--- src/rtl/mem_link_responder_pkg.sv ---
// Shared definitions for the memory-side link responder: default widths,
// request op encoding and responder FSM states.
package mem_link_responder_pkg;

  localparam int ADDR_W_DEFAULT  = 10;
  localparam int DATA_W_DEFAULT  = 32;
  localparam int DEPTH_DEFAULT   = 4;
  localparam int MEM_LAT_DEFAULT = 1;

  // Width of one queued request {op, addr, data} at the default widths.
  localparam int BANDWIDTH_WRITE_DATA = 1 + ADDR_W_DEFAULT + DATA_W_DEFAULT;

  typedef enum logic {
    OP_RD = 1'b0,
    OP_WR = 1'b1
  } op_e;

  typedef enum logic [2:0] {
    IDLE      = 3'd0,
    MEM_WR    = 3'd1,
    MEM_RD    = 3'd2,
    SEND      = 3'd3,
    WAIT_DONE = 3'd4
  } state_e;

  function automatic int req_entry_w(input int addr_w, input int data_w);
    return 1 + addr_w + data_w;
  endfunction

endpackage

--- src/rtl/mem_link_responder_if.sv ---
// Link-side, data_mem-side and sender-side signals of the responder.
// slave = responder view, master = surrounding environment view.
interface mem_link_responder_if #(
  parameter int ADDR_W = 10,
  parameter int DATA_W = 32
);
  logic              req_read;
  logic              req_write;
  logic [ADDR_W-1:0] req_addr;
  logic [DATA_W-1:0] req_data;

  logic              mem_read;
  logic              mem_write;
  logic [ADDR_W-1:0] mem_addr;
  logic [DATA_W-1:0] mem_wdata;
  logic [DATA_W-1:0] mem_rdata;

  logic              send;
  logic [DATA_W-1:0] tx_data;
  logic [ADDR_W-1:0] tx_addr;
  logic              tx_write;
  logic              done_sender;

  logic              busy;
  logic              overflow;
  logic              proto_err;

  modport slave (
    input  req_read, req_write, req_addr, req_data, mem_rdata, done_sender,
    output mem_read, mem_write, mem_addr, mem_wdata,
    output send, tx_data, tx_addr, tx_write, busy, overflow, proto_err
  );

  modport master (
    output req_read, req_write, req_addr, req_data, mem_rdata, done_sender,
    input  mem_read, mem_write, mem_addr, mem_wdata,
    input  send, tx_data, tx_addr, tx_write, busy, overflow, proto_err
  );
endinterface

--- src/rtl/mem_link_responder_fifo.sv ---
// link_req_fifo: synchronous request FIFO with wrap-bit pointers.
// Head entry is presented combinationally on rdata.
module link_req_fifo #(
  parameter int W     = 43,
  parameter int DEPTH = 4
) (
  input  logic         clock,
  input  logic         reset,
  input  logic         push,
  input  logic         pop,
  input  logic [W-1:0] wdata,
  output logic [W-1:0] rdata,
  output logic         full,
  output logic         empty
);
  localparam int AW = $clog2(DEPTH);

  logic [AW:0]  wr_ptr;
  logic [AW:0]  rd_ptr;
  logic [W-1:0] storage [DEPTH];
  logic         do_push;
  logic         do_pop;

  assign empty   = (wr_ptr == rd_ptr);
  assign full    = (wr_ptr[AW] != rd_ptr[AW]) && (wr_ptr[AW-1:0] == rd_ptr[AW-1:0]);
  assign do_pop  = pop && !empty;
  // A full queue still accepts a push when the head leaves in the same cycle.
  assign do_push = push && (!full || do_pop);
  assign rdata   = storage[rd_ptr[AW-1:0]];

  // NOTE: sequential state uses non-blocking assignments so every register
  // samples pre-edge values regardless of process evaluation order.
  always_ff @(posedge clock or negedge reset) begin
    if (!reset) begin
      wr_ptr <= '0;
      rd_ptr <= '0;
    end else begin
      if (do_push) wr_ptr <= wr_ptr + 1'b1;
      if (do_pop)  rd_ptr <= rd_ptr + 1'b1;
    end
  end

  // NOTE: the storage array is deliberately not reset; the pointers alone
  // define which entries are valid, and leaving it unreset lets it map to RAM.
  always_ff @(posedge clock) begin
    if (do_push) storage[wr_ptr[AW-1:0]] <= wdata;
  end

endmodule

--- src/rtl/mem_link_responder.sv ---
// Memory-side link endpoint: queues complete requests from the receiver,
// sequences data_mem accesses and hands read results to the sender.
module mem_link_responder
  import mem_link_responder_pkg::*;
#(
  parameter int ADDR_W  = ADDR_W_DEFAULT,
  parameter int DATA_W  = DATA_W_DEFAULT,
  parameter int DEPTH   = DEPTH_DEFAULT,
  parameter int MEM_LAT = MEM_LAT_DEFAULT
) (
  input logic                  clock,
  input logic                  reset,
  mem_link_responder_if.slave  bus
);
  localparam int EW    = req_entry_w(ADDR_W, DATA_W);
  localparam int CNT_W = (MEM_LAT > 1) ? $clog2(MEM_LAT) : 1;
  localparam logic [CNT_W-1:0] CNT_LAST = CNT_W'(MEM_LAT - 1);

  op_e               req_op;
  logic              push_req;
  logic              pop;
  logic              full;
  logic              empty;
  logic [EW-1:0]     push_entry;
  logic [EW-1:0]     head;
  logic              head_op_bit;
  logic [ADDR_W-1:0] head_addr;
  logic [DATA_W-1:0] head_data;

  state_e            state;
  state_e            state_d;
  logic [CNT_W-1:0]  cnt;
  logic [ADDR_W-1:0] cur_addr;
  logic [DATA_W-1:0] cur_data;
  logic [ADDR_W-1:0] tx_addr_q;
  logic [DATA_W-1:0] tx_data_q;
  logic              overflow_q;
  logic              proto_err_q;
  logic              mem_rd_en;
  logic              mem_wr_en;
  logic              send_en;
  logic              rd_last;

  // A simultaneous read+write strobe keeps only the write.
  assign req_op     = bus.req_write ? OP_WR : OP_RD;
  assign push_req   = bus.req_read || bus.req_write;
  assign push_entry = {req_op, bus.req_addr, bus.req_data};
  assign {head_op_bit, head_addr, head_data} = head;

  link_req_fifo #(.W(EW), .DEPTH(DEPTH)) u_fifo (
    .clock (clock),
    .reset (reset),
    .push  (push_req),
    .pop   (pop),
    .wdata (push_entry),
    .rdata (head),
    .full  (full),
    .empty (empty)
  );

  assign rd_last = (state == MEM_RD) && (cnt == CNT_LAST);

  // NOTE: every signal written here gets a default first, so no path through
  // the case statement can leave one unassigned and infer a latch.
  always_comb begin
    state_d   = state;
    pop       = 1'b0;
    mem_rd_en = 1'b0;
    mem_wr_en = 1'b0;
    send_en   = 1'b0;
    case (state)
      IDLE: begin
        if (!empty) begin
          pop     = 1'b1;
          state_d = (op_e'(head_op_bit) == OP_WR) ? MEM_WR : MEM_RD;
        end
      end
      MEM_WR: begin
        mem_wr_en = 1'b1;
        state_d   = IDLE;
      end
      MEM_RD: begin
        mem_rd_en = 1'b1;
        if (rd_last) state_d = SEND;
      end
      SEND: begin
        send_en = 1'b1;
        state_d = WAIT_DONE;
      end
      WAIT_DONE: begin
        if (bus.done_sender) state_d = IDLE;
      end
      default: state_d = IDLE;
    endcase
  end

  always_ff @(posedge clock or negedge reset) begin
    if (!reset) begin
      state       <= IDLE;
      cnt         <= '0;
      cur_addr    <= '0;
      cur_data    <= '0;
      tx_addr_q   <= '0;
      tx_data_q   <= '0;
      overflow_q  <= 1'b0;
      proto_err_q <= 1'b0;
    end else begin
      state <= state_d;
      if (pop) begin
        cur_addr <= head_addr;
        cur_data <= head_data;
        cnt      <= '0;
      end else if (state == MEM_RD) begin
        cnt <= cnt + 1'b1;
      end
      if (rd_last) begin
        tx_data_q <= bus.mem_rdata;
        tx_addr_q <= cur_addr;
      end
      if (push_req && full && !pop)         overflow_q  <= 1'b1;
      if (bus.req_read && bus.req_write)    proto_err_q <= 1'b1;
    end
  end

  assign bus.mem_read  = mem_rd_en;
  assign bus.mem_write = mem_wr_en;
  assign bus.mem_addr  = cur_addr;
  assign bus.mem_wdata = cur_data;
  assign bus.send      = send_en;
  assign bus.tx_data   = tx_data_q;
  assign bus.tx_addr   = tx_addr_q;
  assign bus.tx_write  = 1'b0;
  assign bus.busy      = (state != IDLE) || !empty;
  assign bus.overflow  = overflow_q;
  assign bus.proto_err = proto_err_q;

endmodule

--- src/flat_wrapper.sv ---
// flat-port wrapper written by rule: the top's interface ports become plain ports
module mem_link_responder_flat import mem_link_responder_pkg::*;
#(
  parameter int ADDR_W  = ADDR_W_DEFAULT,
  parameter int DATA_W  = DATA_W_DEFAULT,
  parameter int DEPTH   = DEPTH_DEFAULT,
  parameter int MEM_LAT = MEM_LAT_DEFAULT
)
  (clock, reset, bus_req_read, bus_req_write, bus_req_addr, bus_req_data, bus_mem_rdata, bus_done_sender, bus_mem_read, bus_mem_write, bus_mem_addr, bus_mem_wdata, bus_send, bus_tx_data, bus_tx_addr, bus_tx_write, bus_busy, bus_overflow, bus_proto_err);
  mem_link_responder_if #(.ADDR_W(ADDR_W), .DATA_W(DATA_W)) bus_i ();
  input logic clock;
  input logic reset;
  input wire logic [$bits(bus_i.req_read)-1:0] bus_req_read;
  input wire logic [$bits(bus_i.req_write)-1:0] bus_req_write;
  input wire logic [$bits(bus_i.req_addr)-1:0] bus_req_addr;
  input wire logic [$bits(bus_i.req_data)-1:0] bus_req_data;
  input wire logic [$bits(bus_i.mem_rdata)-1:0] bus_mem_rdata;
  input wire logic [$bits(bus_i.done_sender)-1:0] bus_done_sender;
  output wire logic [$bits(bus_i.mem_read)-1:0] bus_mem_read;
  output wire logic [$bits(bus_i.mem_write)-1:0] bus_mem_write;
  output wire logic [$bits(bus_i.mem_addr)-1:0] bus_mem_addr;
  output wire logic [$bits(bus_i.mem_wdata)-1:0] bus_mem_wdata;
  output wire logic [$bits(bus_i.send)-1:0] bus_send;
  output wire logic [$bits(bus_i.tx_data)-1:0] bus_tx_data;
  output wire logic [$bits(bus_i.tx_addr)-1:0] bus_tx_addr;
  output wire logic [$bits(bus_i.tx_write)-1:0] bus_tx_write;
  output wire logic [$bits(bus_i.busy)-1:0] bus_busy;
  output wire logic [$bits(bus_i.overflow)-1:0] bus_overflow;
  output wire logic [$bits(bus_i.proto_err)-1:0] bus_proto_err;
  assign bus_i.req_read = bus_req_read;
  assign bus_i.req_write = bus_req_write;
  assign bus_i.req_addr = bus_req_addr;
  assign bus_i.req_data = bus_req_data;
  assign bus_i.mem_rdata = bus_mem_rdata;
  assign bus_i.done_sender = bus_done_sender;
  assign bus_mem_read = bus_i.mem_read;
  assign bus_mem_write = bus_i.mem_write;
  assign bus_mem_addr = bus_i.mem_addr;
  assign bus_mem_wdata = bus_i.mem_wdata;
  assign bus_send = bus_i.send;
  assign bus_tx_data = bus_i.tx_data;
  assign bus_tx_addr = bus_i.tx_addr;
  assign bus_tx_write = bus_i.tx_write;
  assign bus_busy = bus_i.busy;
  assign bus_overflow = bus_i.overflow;
  assign bus_proto_err = bus_i.proto_err;
  mem_link_responder #(.ADDR_W(ADDR_W), .DATA_W(DATA_W), .DEPTH(DEPTH), .MEM_LAT(MEM_LAT)) u_core (.clock(clock), .reset(reset), .bus(bus_i));
endmodule
--- config.mk ---
export PLATFORM = asap7
export DESIGN_NAME = mem_link_responder_flat
export DESIGN_NICKNAME = d
export VERILOG_FILES = /design/src/rtl/mem_link_responder_pkg.sv /design/src/rtl/mem_link_responder_if.sv /design/src/rtl/mem_link_responder_fifo.sv /design/src/rtl/mem_link_responder.sv /design/src/flat_wrapper.sv
export SDC_FILE = /design/constraint.sdc
export NUM_CORES = 1
export LEC_CHECK = 0
export BUFFER_PORTS_ARGS = -buffer_cell BUFx2_ASAP7_75t_R
export CORE_UTILIZATION = 60
export CORNER = TC
export CTS_CLUSTER_DIAMETER = 50
export CTS_CLUSTER_SIZE = 16
export DETAILED_ROUTE_END_ITERATION = 10
export PLACE_DENSITY = 0.83
export SLEW_MARGIN = 20
export SYNTH_ARGS = -nofsm -noshare
export SYNTH_HDL_FRONTEND = slang
export SYNTH_SLANG_ARGS = --single-unit
--- constraint.sdc ---
# times in ps, capacitances in fF
create_clock -name clock -period 390 [get_ports clock]
set_input_delay 19.5 -clock clock [delete_from_list [all_inputs] [get_ports clock]]
set_output_delay 19.5 -clock clock [all_outputs]
set_load 3 [all_outputs]
==> metrics.txt, run 1 <==
# TYPE chip_impl_metric gauge
chip_impl_metric{name="irDropWorstVdd",unit="mV"} 9.64
chip_impl_metric{name="drt.antenna.violating_nets",unit=""} 0
chip_impl_metric{name="share_of_final_layout_standard_cells_stronger_than_drive_strength_1",unit="%"} 40.8
chip_impl_metric{name="slew_headroom",unit="%"} 42.3
chip_impl_metric{name="yosys.area.top_type_share",unit="%"} 28.0
chip_impl_metric{name="yosysSeqAreaShare",unit="%"} 48.4
chip_impl_metric{name="layout_min_cycle_time",unit="ps"} 378
chip_impl_metric{name="cp_data_arrival_time",unit="ps"} 461
chip_impl_metric{name="place_congestion",unit=""} 0.549
chip_impl_metric{name="num_rows",unit=""} 63
chip_impl_metric{name="postSynthRegisterBits",unit=""} 268
chip_impl_metric{name="die-height",unit="um"} 19.3
chip_impl_info{name="rsz0062_at_grt",value="no"} 1
chip_impl_metric{name="routed-wl-m3",unit="mm"} 1.95
chip_impl_info{name="min_path_type",value="in2reg"} 1
chip_impl_metric{name="netlist_area",unit="um2"} 179
chip_impl_metric{name="routedLengthm2",unit="mm"} 1.35
chip_impl_metric{name="yosysWarnings",unit=""} 1
chip_impl_metric{name="data_required_critical_path",unit="ps"} 473
chip_impl_metric{name="grtUsageTotal",unit="%"} 12.6
chip_impl_metric{name="layout_worst_path_cycle_share",unit="%"} 96.9
chip_impl_metric{name="cts-root-to-sink-buffers",unit=""} 3
chip_impl_metric{name="remaining_drc_errors",unit=""} 0
chip_impl_metric{name="clock-skew-final",unit="ps"} 6.99
chip_impl_metric{name="wl_per_cell",unit="um"} 1.97
chip_impl_info{name="timing.critical_path.from_type",value="flip-flop"} 1
chip_impl_metric{name="synth_area_per_inst",unit="um2"} 0.134
chip_impl_metric{name="timing.critical_path.fanout_max",unit=""} 53
chip_impl_metric{name="synthCells",unit=""} 1332
chip_impl_metric{name="final_net_count",unit=""} 1939
chip_impl_metric{name="htree_num_levels",unit=""} 1
chip_impl_metric{name="routed_wirelength",unit="mm"} 3.94
chip_impl_metric{name="grt_start_max_net_pins",unit=""} 131
chip_impl_metric{name="viasPerCell",unit=""} 6.90
chip_impl_info{name="yosysTopAreaCell",value="DFFHQNx1"} 1
chip_impl_metric{name="setup_violations_final",unit=""} 0
chip_impl_info{name="criticalPathCategory",value="reg2reg"} 1
chip_impl_info{name="most_used_cells_in_the_layout_excluding_fill_and_tap_cells",value="497 x BUFx2, 222 x INVx1, 185 x AO21x1"} 1
chip_impl_metric{name="actual_slew_at_the_worst_max_slew_pin",unit="ps"} 185
chip_impl_metric{name="via_count",unit=""} 13800
chip_impl_metric{name="area_growth_from_synthesis_to_layout",unit="%"} 23.9
chip_impl_metric{name="hpwl_after_dpl",unit="mm"} 2.16
chip_impl_metric{name="num_antenna_cells",unit=""} 0
chip_impl_metric{name="detailedRoute.firstPassIterationCount",unit=""} 4
chip_impl_metric{name="whs_path_cells",unit=""} 5
chip_impl_metric{name="die-area",unit="um2"} 371
chip_impl_info{name="layout.cells.most_common",value="BUFx2"} 1
chip_impl_metric{name="chipWidth",unit="um"} 19.3
chip_impl_metric{name="reg2reg_depth",unit=""} 7
chip_impl_metric{name="dp.cells",unit=""} 1643
chip_impl_metric{name="m4_wirelength",unit="um"} 524
chip_impl_metric{name="sum_of_negative_setup_slack",unit="ps"} 0
chip_impl_metric{name="global_route.overflow_total",unit=""} 0
chip_impl_metric{name="fp.coreArea",unit="um2"} 293
chip_impl_metric{name="hold_viol",unit=""} 0
chip_impl_metric{name="slew_viol_final",unit=""} 0
chip_impl_info{name="status",value="completed"} 1
chip_impl_info{name="setup.worst_path.end_class",value="flip-flop"} 1
chip_impl_metric{name="max-cap-violations",unit=""} 0
chip_impl_info{name="cts.root.buffer_cell",value="BUFx4"} 1
chip_impl_metric{name="io_buffers",unit=""} 168
chip_impl_metric{name="yosysUniqueCellTypes",unit=""} 31
chip_impl_metric{name="numCtsBuffers",unit=""} 20
chip_impl_metric{name="tritoncts_num_sinks",unit=""} 268
chip_impl_metric{name="worst_skew_pair.late_latency",unit="ps"} 95
chip_impl_metric{name="grt_pass1_vias",unit=""} 12400
chip_impl_metric{name="grt_first_pass_wirelength",unit="mm"} 6.13
chip_impl_metric{name="instances_no_fill",unit=""} 1999
chip_impl_metric{name="fmax",unit="GHz"} 2.65
chip_impl_metric{name="clk_transition_reported_paths",unit="ps"} 20
chip_impl_metric{name="cellLeakagePower",unit="nW"} 170
chip_impl_metric{name="drt_iter0_drc",unit=""} 446
chip_impl_metric{name="floorplan.io_pins",unit=""} 170
chip_impl_metric{name="p_per_area",unit="nW/um2"} 22500
chip_impl_info{name="clock_tree_from_tritoncts",value="done"} 1
chip_impl_metric{name="cts_setup_buffers",unit=""} 0
chip_impl_metric{name="start_util",unit="%"} 61.0
chip_impl_info{name="yosys-top-cells-area",value="DFFHQNx1 28%, DFFASRHQNx1 20%, AO21x1 9.1%"} 1
## kinds of logic (layout without fill, tap and decap cells)
| group | count (synthesis) | in the layout | synth area share [%] |
|---|---|---|---|
| AOI/OAI and AO/OA | 480 | 480 | 27.8 |
| buffers and inverters | 329 | 775 | 10.8 |
| DFF | 268 | 268 | 48.4 |
| and+or+nand+nor | 244 | 244 | 12.2 |
| xor gates and xnor gates | 9 | 9 | 0.815 |
| other | 2 | 97 | 0.0489 |
## routing by layer
metal,part of all wire (%),vias to the layer above,global-route usage [%]
M7,0,-,0
M6,0,0,0
M4,13,100,2.78
M1,-,5307,-
M3,49,1020,26.5
M2,34,7367,29.6
M5,2.8,0,2.41
## sequential cells by signal (all words and copies together), names as in the netlist
name	count
u_core.u_fifo.storage	172
u_core.bus.tx_addr	10
u_core.bus.overflow	1
u_core.bus.mem_wdata	32
u_core.u_fifo.wr_ptr	3
u_core.cnt	1
u_core.u_fifo.rd_ptr	3
u_core.state	3
u_core.bus.tx_data	32
u_core.bus.mem_addr	10
u_core.bus.proto_err	1
## path summary, 6_finish.rpt
kind	start	end	slack, ps
setup / recovery	u_core.state[0]	u_core.u_fifo.storage[2][20]	12
setup reg to reg	u_core.state[0]	u_core.u_fifo.storage[2][20]	12
hold / removal	bus_req_data[23]	u_core.u_fifo.storage[2][23]	4
hold reg to reg	u_core.bus.overflow	u_core.bus.overflow	66
min in group asynchronous	reset	u_core.bus.tx_data[14]	11
max in group asynchronous	reset	u_core.bus.mem_wdata[28]	277
## critical path: stages (launching register included)
cell,delay [ps]
DFFASRHQNx1,85
AND3x1,34
OR4x1,49
BUFx6f,32
BUFx10,55
AOI21x1,22
AO21x1,19
BUFx2,18
## final cells by class
class	instances	area, um2
inverters	223	9.77
clock buffers	34	4.40
flip-flops and latches	268	86.5
clock inverters	1	0.0729
well taps	126	3.67
tie cells	97	4.24
multi-input cells	733	72.9
repair buffers	517	39.9
fillers	1293	71.5
## cell usage after synthesis
| library cell | number |
|---|---|
| INVx1 | 223 |
| OAI21x1 | 2 |
| AND4x1 | 2 |
| OA211x2 | 88 |
| XNOR2x1 | 1 |
| DFFASRHQNx1 | 96 |
| DFFHQNx1 | 172 |
| BUFx2 | 58 |
| AO21x1 | 185 |
| AND2x4 | 3 |
| NAND2x1 | 99 |
| NAND3x1 | 2 |
| BUFx3 | 29 |
| AOI21x1 | 131 |
| BUFx6f | 15 |
| XNOR2x2 | 5 |
| BUFx12f | 1 |
| NOR2x1 | 3 |
| AO21x2 | 20 |
| NAND2x2 | 1 |
| OA21x2 | 53 |
| AND2x2 | 35 |
| BUFx4f | 3 |
| AND3x1 | 52 |
| AO31x2 | 1 |
| XOR2x2 | 3 |
| TIEHIx1 | 1 |
| TIELOx1 | 1 |
| OR4x1 | 1 |
| OR3x1 | 44 |
| OR2x2 | 2 |
## per-stage QoR
step / utilization (%) / hold slack, ps / power (mW) / setup WS [ps] / cell area [um2]
2_1_floorplan: - / -1.66 / 4.05 / 115 / 183
3_3_place_gp: 65.7 / 49.1 / 4.29 / 64.5 / 192
3_5_place_dp: 65.7 / 49.2 / 4.33 / 59.7 / 192
4_1_cts: 74.7 / 0.146 / 4.92 / 48.1 / 219
5_1_grt: 75.6 / 0.0894 / 5.14 / 25.1 / 221
6_report: 75.6 / 4.38 / 4.98 / 12.0 / 221
## repair_timing
action | in CTS | in global routing
endpoints found under the hold margin | 263 | 33
gates resized for setup | 0 | 0
setup endpoints to repair | 0 | 0
hold buffers | 301 | 16
## report_power, final
group / internal [mW] / switching [mW]
Sequential: 1.56 / 0.262
Clock: 0.204 / 0.253
Combinational: 1.31 / 1.39
Total: 3.07 / 1.91
No activity file was read; power rests on OpenSTA's default activity.
==> inputs of run 2 (changes only) <==
CORE_UTILIZATION = 53   (was 60)
PLACE_DENSITY = 0.78   (was 0.83)
clock period = 324 ps   (was 390 ps; I/O delays follow)
==> run 2 against run 1 <==
The flow now finishes with violations (negative setup slack). Register-to-register slack got worse by 14 ps. Largest power group unchanged. Clock power rose by 21%. Worst setup slack got worse by 14 ps. Core utilization fell by 8.8 points. Final cell count fell by 0.25%. Critical endpoint is now u_core.u_fifo.storage[2][23]. Critical path type unchanged. Die area rose by 12%.
==> metrics.txt, run 2 (same netlist as run 1, synthesis figures left out) <==
# TYPE chip_impl_metric gauge
chip_impl_info{name="min_path_type",value="in2async"} 1
chip_impl_metric{name="whs",unit="ps"} 4.77
chip_impl_metric{name="pre_cts_ws",unit="ps"} 19.2
chip_impl_metric{name="htree_num_levels",unit=""} 1
chip_impl_metric{name="grt_pass1_vias",unit=""} 12500
chip_impl_metric{name="layout_worst_path_cycle_share",unit="%"} 100
chip_impl_metric{name="cp_data_arrival_time",unit="ps"} 408
chip_impl_info{name="cts.root.buffer_cell",value="BUFx4"} 1
chip_impl_metric{name="drt_iter0_drc",unit=""} 279
chip_impl_metric{name="post_dp_cell_area",unit="um2"} 195
chip_impl_metric{name="nFillCells",unit=""} 1601
chip_impl_metric{name="viasPerCell",unit=""} 6.84
chip_impl_metric{name="data_required_critical_path",unit="ps"} 406
chip_impl_metric{name="io_buffers",unit=""} 168
chip_impl_metric{name="reg2reg_depth",unit=""} 6
chip_impl_metric{name="chipWidth",unit="um"} 20.4
chip_impl_info{name="rsz0062_at_grt",value="yes"} 1
chip_impl_metric{name="grtUsageTotal",unit="%"} 11.2
chip_impl_metric{name="die-height",unit="um"} 20.4
chip_impl_metric{name="global_route.overflow_total",unit=""} 0
chip_impl_metric{name="fp.coreArea",unit="um2"} 331
chip_impl_info{name="most_used_cells_in_the_layout_excluding_fill_and_tap_cells",value="474 x BUFx2, 222 x INVx1, 185 x AO21x1"} 1
chip_impl_metric{name="worst-r2r-setup-slack",unit="ps"} -1
chip_impl_metric{name="die-area",unit="um2"} 415
chip_impl_info{name="status",value="complete, but fails checks"} 1
chip_impl_metric{name="num_rows",unit=""} 67
chip_impl_metric{name="tritoncts_num_sinks",unit=""} 268
chip_impl_metric{name="final-seq-area",unit="um2"} 86.5
chip_impl_info{name="setup.worst_path.end_class",value="flip-flop"} 1
chip_impl_metric{name="finalPower",unit="mW"} 5.98
chip_impl_metric{name="cellLeakagePower",unit="nW"} 171
chip_impl_metric{name="numCtsBuffers",unit=""} 20
chip_impl_info{name="timing.critical_path.from_type",value="flip-flop"} 1
chip_impl_metric{name="share_of_final_layout_standard_cells_stronger_than_drive_strength_1",unit="%"} 40.6
chip_impl_metric{name="final_core_util",unit="%"} 66.8
chip_impl_metric{name="clk_transition_reported_paths",unit="ps"} 21
chip_impl_metric{name="p_per_area",unit="nW/um2"} 27000
chip_impl_metric{name="wl_per_cell",unit="um"} 1.96
chip_impl_info{name="worst_r2r_startpoint",value="u_core.u_fifo.rd_ptr[2]"} 1
chip_impl_metric{name="num_antenna_cells",unit=""} 0
chip_impl_metric{name="slew_headroom",unit="%"} 29.6
chip_impl_metric{name="setup_violations_final",unit=""} 1
chip_impl_metric{name="final_net_count",unit=""} 1926
chip_impl_metric{name="cts-root-to-sink-buffers",unit=""} 3
chip_impl_info{name="criticalPathCategory",value="reg2reg"} 1
chip_impl_metric{name="fmax",unit="GHz"} 3.07
chip_impl_metric{name="grt_first_pass_wirelength",unit="mm"} 6.13
chip_impl_metric{name="grt_start_max_net_pins",unit=""} 159
chip_impl_info{name="clock_tree_from_tritoncts",value="done"} 1
chip_impl_metric{name="place_congestion",unit=""} 0.559
chip_impl_metric{name="drt.antenna.violating_nets",unit=""} 0
chip_impl_metric{name="slew_viol_final",unit=""} 0
chip_impl_metric{name="floorplan.io_pins",unit=""} 170
chip_impl_metric{name="hpwl_after_dpl",unit="mm"} 2.26
chip_impl_metric{name="remaining_drc_errors",unit=""} 0
chip_impl_metric{name="max-cap-violations",unit=""} 0
chip_impl_metric{name="flip_flop_count_of_the_largest_register_after_layout",unit=""} 172
chip_impl_metric{name="timing.final.ws_setup",unit="ps"} -1.48
chip_impl_metric{name="via_count",unit=""} 13600
chip_impl_metric{name="irDropWorstVdd",unit="mV"} 13.8
chip_impl_metric{name="multi_input_comb_area",unit="um2"} 73.1
chip_impl_info{name="violations",value="negative setup slack"} 1
chip_impl_metric{name="detailedRoute.firstPassIterationCount",unit=""} 3
chip_impl_metric{name="clock-skew-final",unit="ps"} 5.99
chip_impl_metric{name="actual_slew_at_the_worst_max_slew_pin",unit="ps"} 225
chip_impl_metric{name="worst_skew_pair.late_latency",unit="ps"} 95
chip_impl_metric{name="start_util",unit="%"} 54.0
chip_impl_metric{name="timing.critical_path.fanout_max",unit=""} 79
chip_impl_info{name="layout.cells.most_common",value="BUFx2"} 1
chip_impl_metric{name="stdcell_area",unit="um2"} 221
chip_impl_metric{name="area_growth_from_synthesis_to_layout",unit="%"} 23.8
chip_impl_metric{name="hold_viol",unit=""} 0
chip_impl_metric{name="layout_min_cycle_time",unit="ps"} 325
chip_impl_metric{name="routed_wirelength",unit="mm"} 3.90
chip_impl_info{name="r2r_end",value="u_core.u_fifo.storage[2][23]"} 1
==> run 2: how the worst max path moves through the flow <==
stage / cells past startpoint / end / start
floorplan: 7 / u_core.u_fifo.storage[3][32] / u_core.u_fifo.wr_ptr[1]
global placement: 5 / u_core.u_fifo.storage[0][30] / u_core.u_fifo.wr_ptr[2]
detailed placement: 5 / u_core.u_fifo.storage[0][29] / u_core.u_fifo.rd_ptr[2]
CTS: 5 / bus_busy / u_core.u_fifo.rd_ptr[0]
global route: 6 / bus_busy / u_core.u_fifo.rd_ptr[1]
finish: 6 / u_core.u_fifo.storage[2][23] / u_core.u_fifo.rd_ptr[2]
==> run 2: final cells by class <==
class                   count  area share (%)
clock inverters             1          0.0329
well taps                 134            1.77
multi-input cells         733            33.0
flip-flops and latches    268            39.1
clock buffers              34            1.99
repair buffers            504            17.8
tie cells                  97            1.92
inverters                 223            4.41
==> run 2: per-stage QoR <==
step	instances	TNS (ps)
5_1_grt	1994	-18.3
3_3_place_gp	1661	0
2_1_floorplan	1427	0
6_report	1994	-1.48
3_5_place_dp	1661	0
4_1_cts	1993	0
==> run 2: power by group <==
part,switching (mW),internal [mW]
Clock,0.304,0.245
Sequential,0.309,1.87
Combinational,1.67,1.58
Total,2.28,3.70
==> run 2: timing repair <==
item / in CTS / in global routing
resized for setup: 0 / 6
setup buffers: 3 / 1
pin swaps: 0 / 4
setup endpoints to repair: 1 / 63
hold endpoints to repair: 253 / 0
hold buffers: 294 / 0
==> run 2: per-layer routing <==
| layer | GRT usage (%) | routed length (um) | vias up |
|---|---|---|---|
| M3 | 23.5 | 1900 | 899 |
| M7 | 0 | 0 | - |
| M6 | 0 | 0 | 0 |
| M1 | - | - | 5280 |
| M4 | 2.12 | 476 | 100 |
| M5 | 1.96 | 94 | 0 |
| M2 | 26.9 | 1420 | 7363 |
==> run 2: worst max-delay path, cell delays in order (launching register included) <==
cell,delay (ps)
DFFASRHQNx1,66
XNOR2x2,47
OR4x2,59
BUFx24,42
AOI21x1,23
AO21x1,20
BUFx2,18
==> inputs of run 3 (changes only) <==
CORE_UTILIZATION = 45   (was 53)
PLACE_DENSITY = 0.68   (was 0.78)
==> run 3 against run 2 <==
The flow still finishes with violations (negative setup slack). Maximum frequency shrank 10%. Final cell count is 0.95% higher. Largest power group unchanged. First-iteration DRC count rose by 9.3%. Sequential share of layout area is 0.15 points lower. Critical path depth fell by 1.
==> metrics.txt, run 3 (same netlist as run 1, synthesis figures left out) <==
# TYPE chip_impl_metric gauge
chip_impl_metric{name="routed-wl-m3",unit="mm"} 1.96
chip_impl_metric{name="htree_num_levels",unit=""} 1
chip_impl_metric{name="clk_transition_reported_paths",unit="ps"} 21
chip_impl_info{name="min_path_type",value="in2async"} 1
chip_impl_metric{name="routedLengthm2",unit="mm"} 1.53
chip_impl_metric{name="p_switching",unit="mW"} 2.28
chip_impl_metric{name="nFillCells",unit=""} 2024
chip_impl_metric{name="drt_iter0_drc",unit=""} 305
chip_impl_metric{name="wl_per_cell",unit="um"} 1.99
chip_impl_metric{name="pre_cts_ws",unit="ps"} 6.64
chip_impl_info{name="layout.cells.most_common",value="BUFx2"} 1
chip_impl_metric{name="sum_of_negative_setup_slack",unit="ps"} -304
chip_impl_metric{name="numCtsBuffers",unit=""} 20
chip_impl_metric{name="timing.critical_path.fanout_max",unit=""} 174
chip_impl_info{name="clock_tree_from_tritoncts",value="done"} 1
chip_impl_metric{name="layout_worst_path_cycle_share",unit="%"} 112
chip_impl_info{name="timing.critical_path.from_type",value="flip-flop"} 1
chip_impl_metric{name="flip_flop_count_of_the_largest_register_after_layout",unit=""} 172
chip_impl_metric{name="hpwl_after_dpl",unit="mm"} 2.35
chip_impl_info{name="critical_path.cell_chain",value="BUFx3 -> BUFx24 -> OA211x2 -> OR3x1 -> OA21x2"} 1
chip_impl_info{name="most_used_cells_in_the_layout_excluding_fill_and_tap_cells",value="479 x BUFx2, 222 x INVx1, 185 x AO21x1"} 1
chip_impl_metric{name="detailedRoute.firstPassIterationCount",unit=""} 4
chip_impl_metric{name="data_required_critical_path",unit="ps"} 411
chip_impl_info{name="crit_slowest_cell",value="OA211x2"} 1
chip_impl_metric{name="io_buffers",unit=""} 168
chip_impl_metric{name="timing.final.ws_setup",unit="ps"} -38.4
chip_impl_metric{name="p_per_area",unit="nW/um2"} 27100
chip_impl_metric{name="routed_wirelength",unit="mm"} 4.01
chip_impl_info{name="rsz0062_at_grt",value="yes"} 1
chip_impl_metric{name="share_of_final_layout_standard_cells_stronger_than_drive_strength_1",unit="%"} 40.7
chip_impl_metric{name="grtUsageTotal",unit="%"} 9.98
chip_impl_info{name="cts.root.buffer_cell",value="BUFx4"} 1
chip_impl_metric{name="die-area",unit="um2"} 481
chip_impl_info{name="status",value="complete, but fails checks"} 1
chip_impl_metric{name="finalPower",unit="mW"} 6.02
chip_impl_metric{name="switching_share",unit="%"} 38.0
chip_impl_metric{name="irDropWorstVdd",unit="mV"} 11.1
chip_impl_metric{name="global_route.overflow_total",unit=""} 0
chip_impl_metric{name="die-height",unit="um"} 21.9
chip_impl_metric{name="remaining_drc_errors",unit=""} 0
chip_impl_metric{name="crit_path_max_incr_delay",unit="ps"} 83
chip_impl_info{name="setup.worst_path.end_class",value="flip-flop"} 1
chip_impl_metric{name="floorplan.io_pins",unit=""} 170
chip_impl_metric{name="slew_headroom",unit="%"} 9.37
chip_impl_metric{name="hold_viol",unit=""} 0
chip_impl_metric{name="num_antenna_cells",unit=""} 0
chip_impl_metric{name="cts-root-to-sink-buffers",unit=""} 3
chip_impl_metric{name="max-cap-violations",unit=""} 0
chip_impl_info{name="routed.top_layer",value="M5"} 1
chip_impl_metric{name="num_rows",unit=""} 73
chip_impl_metric{name="tritoncts_num_sinks",unit=""} 268
chip_impl_metric{name="grt_pass1_vias",unit=""} 12400
chip_impl_metric{name="clock-skew-final",unit="ps"} 7.67
chip_impl_metric{name="area_growth_from_synthesis_to_layout",unit="%"} 24.2
chip_impl_metric{name="layout_min_cycle_time",unit="ps"} 362
chip_impl_metric{name="start_util",unit="%"} 45.7
chip_impl_metric{name="drt.antenna.violating_nets",unit=""} 0
chip_impl_metric{name="final_net_count",unit=""} 1933
chip_impl_metric{name="pwr-share-comb",unit="%"} 54.7
chip_impl_metric{name="cellLeakagePower",unit="nW"} 172
chip_impl_metric{name="p_clk_share",unit="%"} 9.2
chip_impl_metric{name="place_congestion",unit=""} 0.538
chip_impl_info{name="criticalPathCategory",value="reg2reg"} 1
chip_impl_metric{name="via_count",unit=""} 13400
chip_impl_metric{name="worst_skew_pair.late_latency",unit="ps"} 96
chip_impl_metric{name="fmax",unit="GHz"} 2.76
chip_impl_metric{name="chipWidth",unit="um"} 21.9
chip_impl_metric{name="viasPerCell",unit=""} 6.66
chip_impl_metric{name="cp_data_arrival_time",unit="ps"} 450
chip_impl_metric{name="grt_first_pass_wirelength",unit="mm"} 6.31
chip_impl_metric{name="grt_start_max_net_pins",unit=""} 175
chip_impl_metric{name="fp.coreArea",unit="um2"} 392
chip_impl_metric{name="slew_viol_final",unit=""} 0
chip_impl_metric{name="m4_wirelength",unit="um"} 437
chip_impl_metric{name="setup_violations_final",unit=""} 14
chip_impl_metric{name="actual_slew_at_the_worst_max_slew_pin",unit="ps"} 290
chip_impl_info{name="violations",value="negative setup slack"} 1
chip_impl_metric{name="internal_portion_of_total_power",unit="mW"} 3.73
chip_impl_metric{name="p_seq_share",unit="%"} 36.1
==> run 3: cell types whose count changed in the layout (fill, tap and decap cells not counted), sizes merged <==
cell / delta
BUF: +7
==> run 3: timing repair <==
action / in CTS / in global routing
resized for setup: 4 / 1
endpoints found under the hold margin: 305 / 2
setup buffers: 2 / 2
pin swaps: 0 / 6
endpoints found under the setup margin: 4 / 39
gates cloned: 2 / 0
hold buffers: 299 / 1
==> run 3: critical path, delay by kind of cell, from the launching register on <==
| family | cells | cell delay [ps] |
|---|---|---|
| compound gates | 2 | 102 |
| buf+inv | 2 | 60 |
| flops | 1 | 67 |
| simple gates | 1 | 34 |
==> run 3: stage by stage <==
step | hold slack, ps | cells | utilization (%) | area (um2)
floorplan | -4.96 | 1427 | - | 183
global placement | 28.3 | 1672 | 49.8 | 195
detailed placement | 28.7 | 1672 | 49.8 | 195
CTS | 1.11 | 2010 | 56.7 | 222
global route | 1.17 | 2013 | 56.7 | 222
finish | 6.13 | 2013 | 56.7 | 222
==> run 3: power groups by stage <==
stage	sequential (mW)	clock [mW]	combinational [mW]
floorplan	2.19	0	2.68
global placement	2.21	0	3.07
detailed placement	2.22	0	3.10
CTS	2.18	0.561	3.27
global route	2.20	0.587	3.44
finish	2.17	0.555	3.29
==> run 3: layer usage <==
layer	up-vias	track usage [%]
M5	0	1.58
M6	0	0
M2	7280	24.1
M7	-	0
M4	92	1.96
M3	741	20.8
M1	5295	-
==> run 3: area by class of cell <==
cell class | count | area, um2 | area share, %
clock buffer | 34 | 4.40 | 1.98
tie | 97 | 4.24 | 1.91
multi-input combinational | 733 | 72.9 | 32.8
sequential | 268 | 86.5 | 39.0
timing repair buffer | 511 | 40.0 | 18.0
clock inverter | 1 | 0.0729 | 0.0328
tap | 146 | 4.26 | 1.92
inverter | 223 | 9.77 | 4.40
==> run 3: worst paths after layout <==
check,slack [ps],depth (start not counted),end,start
setup / recovery,-38,5,u_core.bus.mem_addr[3],u_core.u_fifo.rd_ptr[1]
max in group asynchronous,271,6,u_core.bus.mem_wdata[27],reset
setup reg to reg,-38,5,u_core.bus.mem_addr[3],u_core.u_fifo.rd_ptr[1]
hold / removal,6,6,u_core.bus.tx_addr[7],reset
hold reg to reg,56,1,u_core.bus.overflow,u_core.bus.overflow
min in group clock,8,6,u_core.bus.tx_data[14],bus_mem_rdata[14]
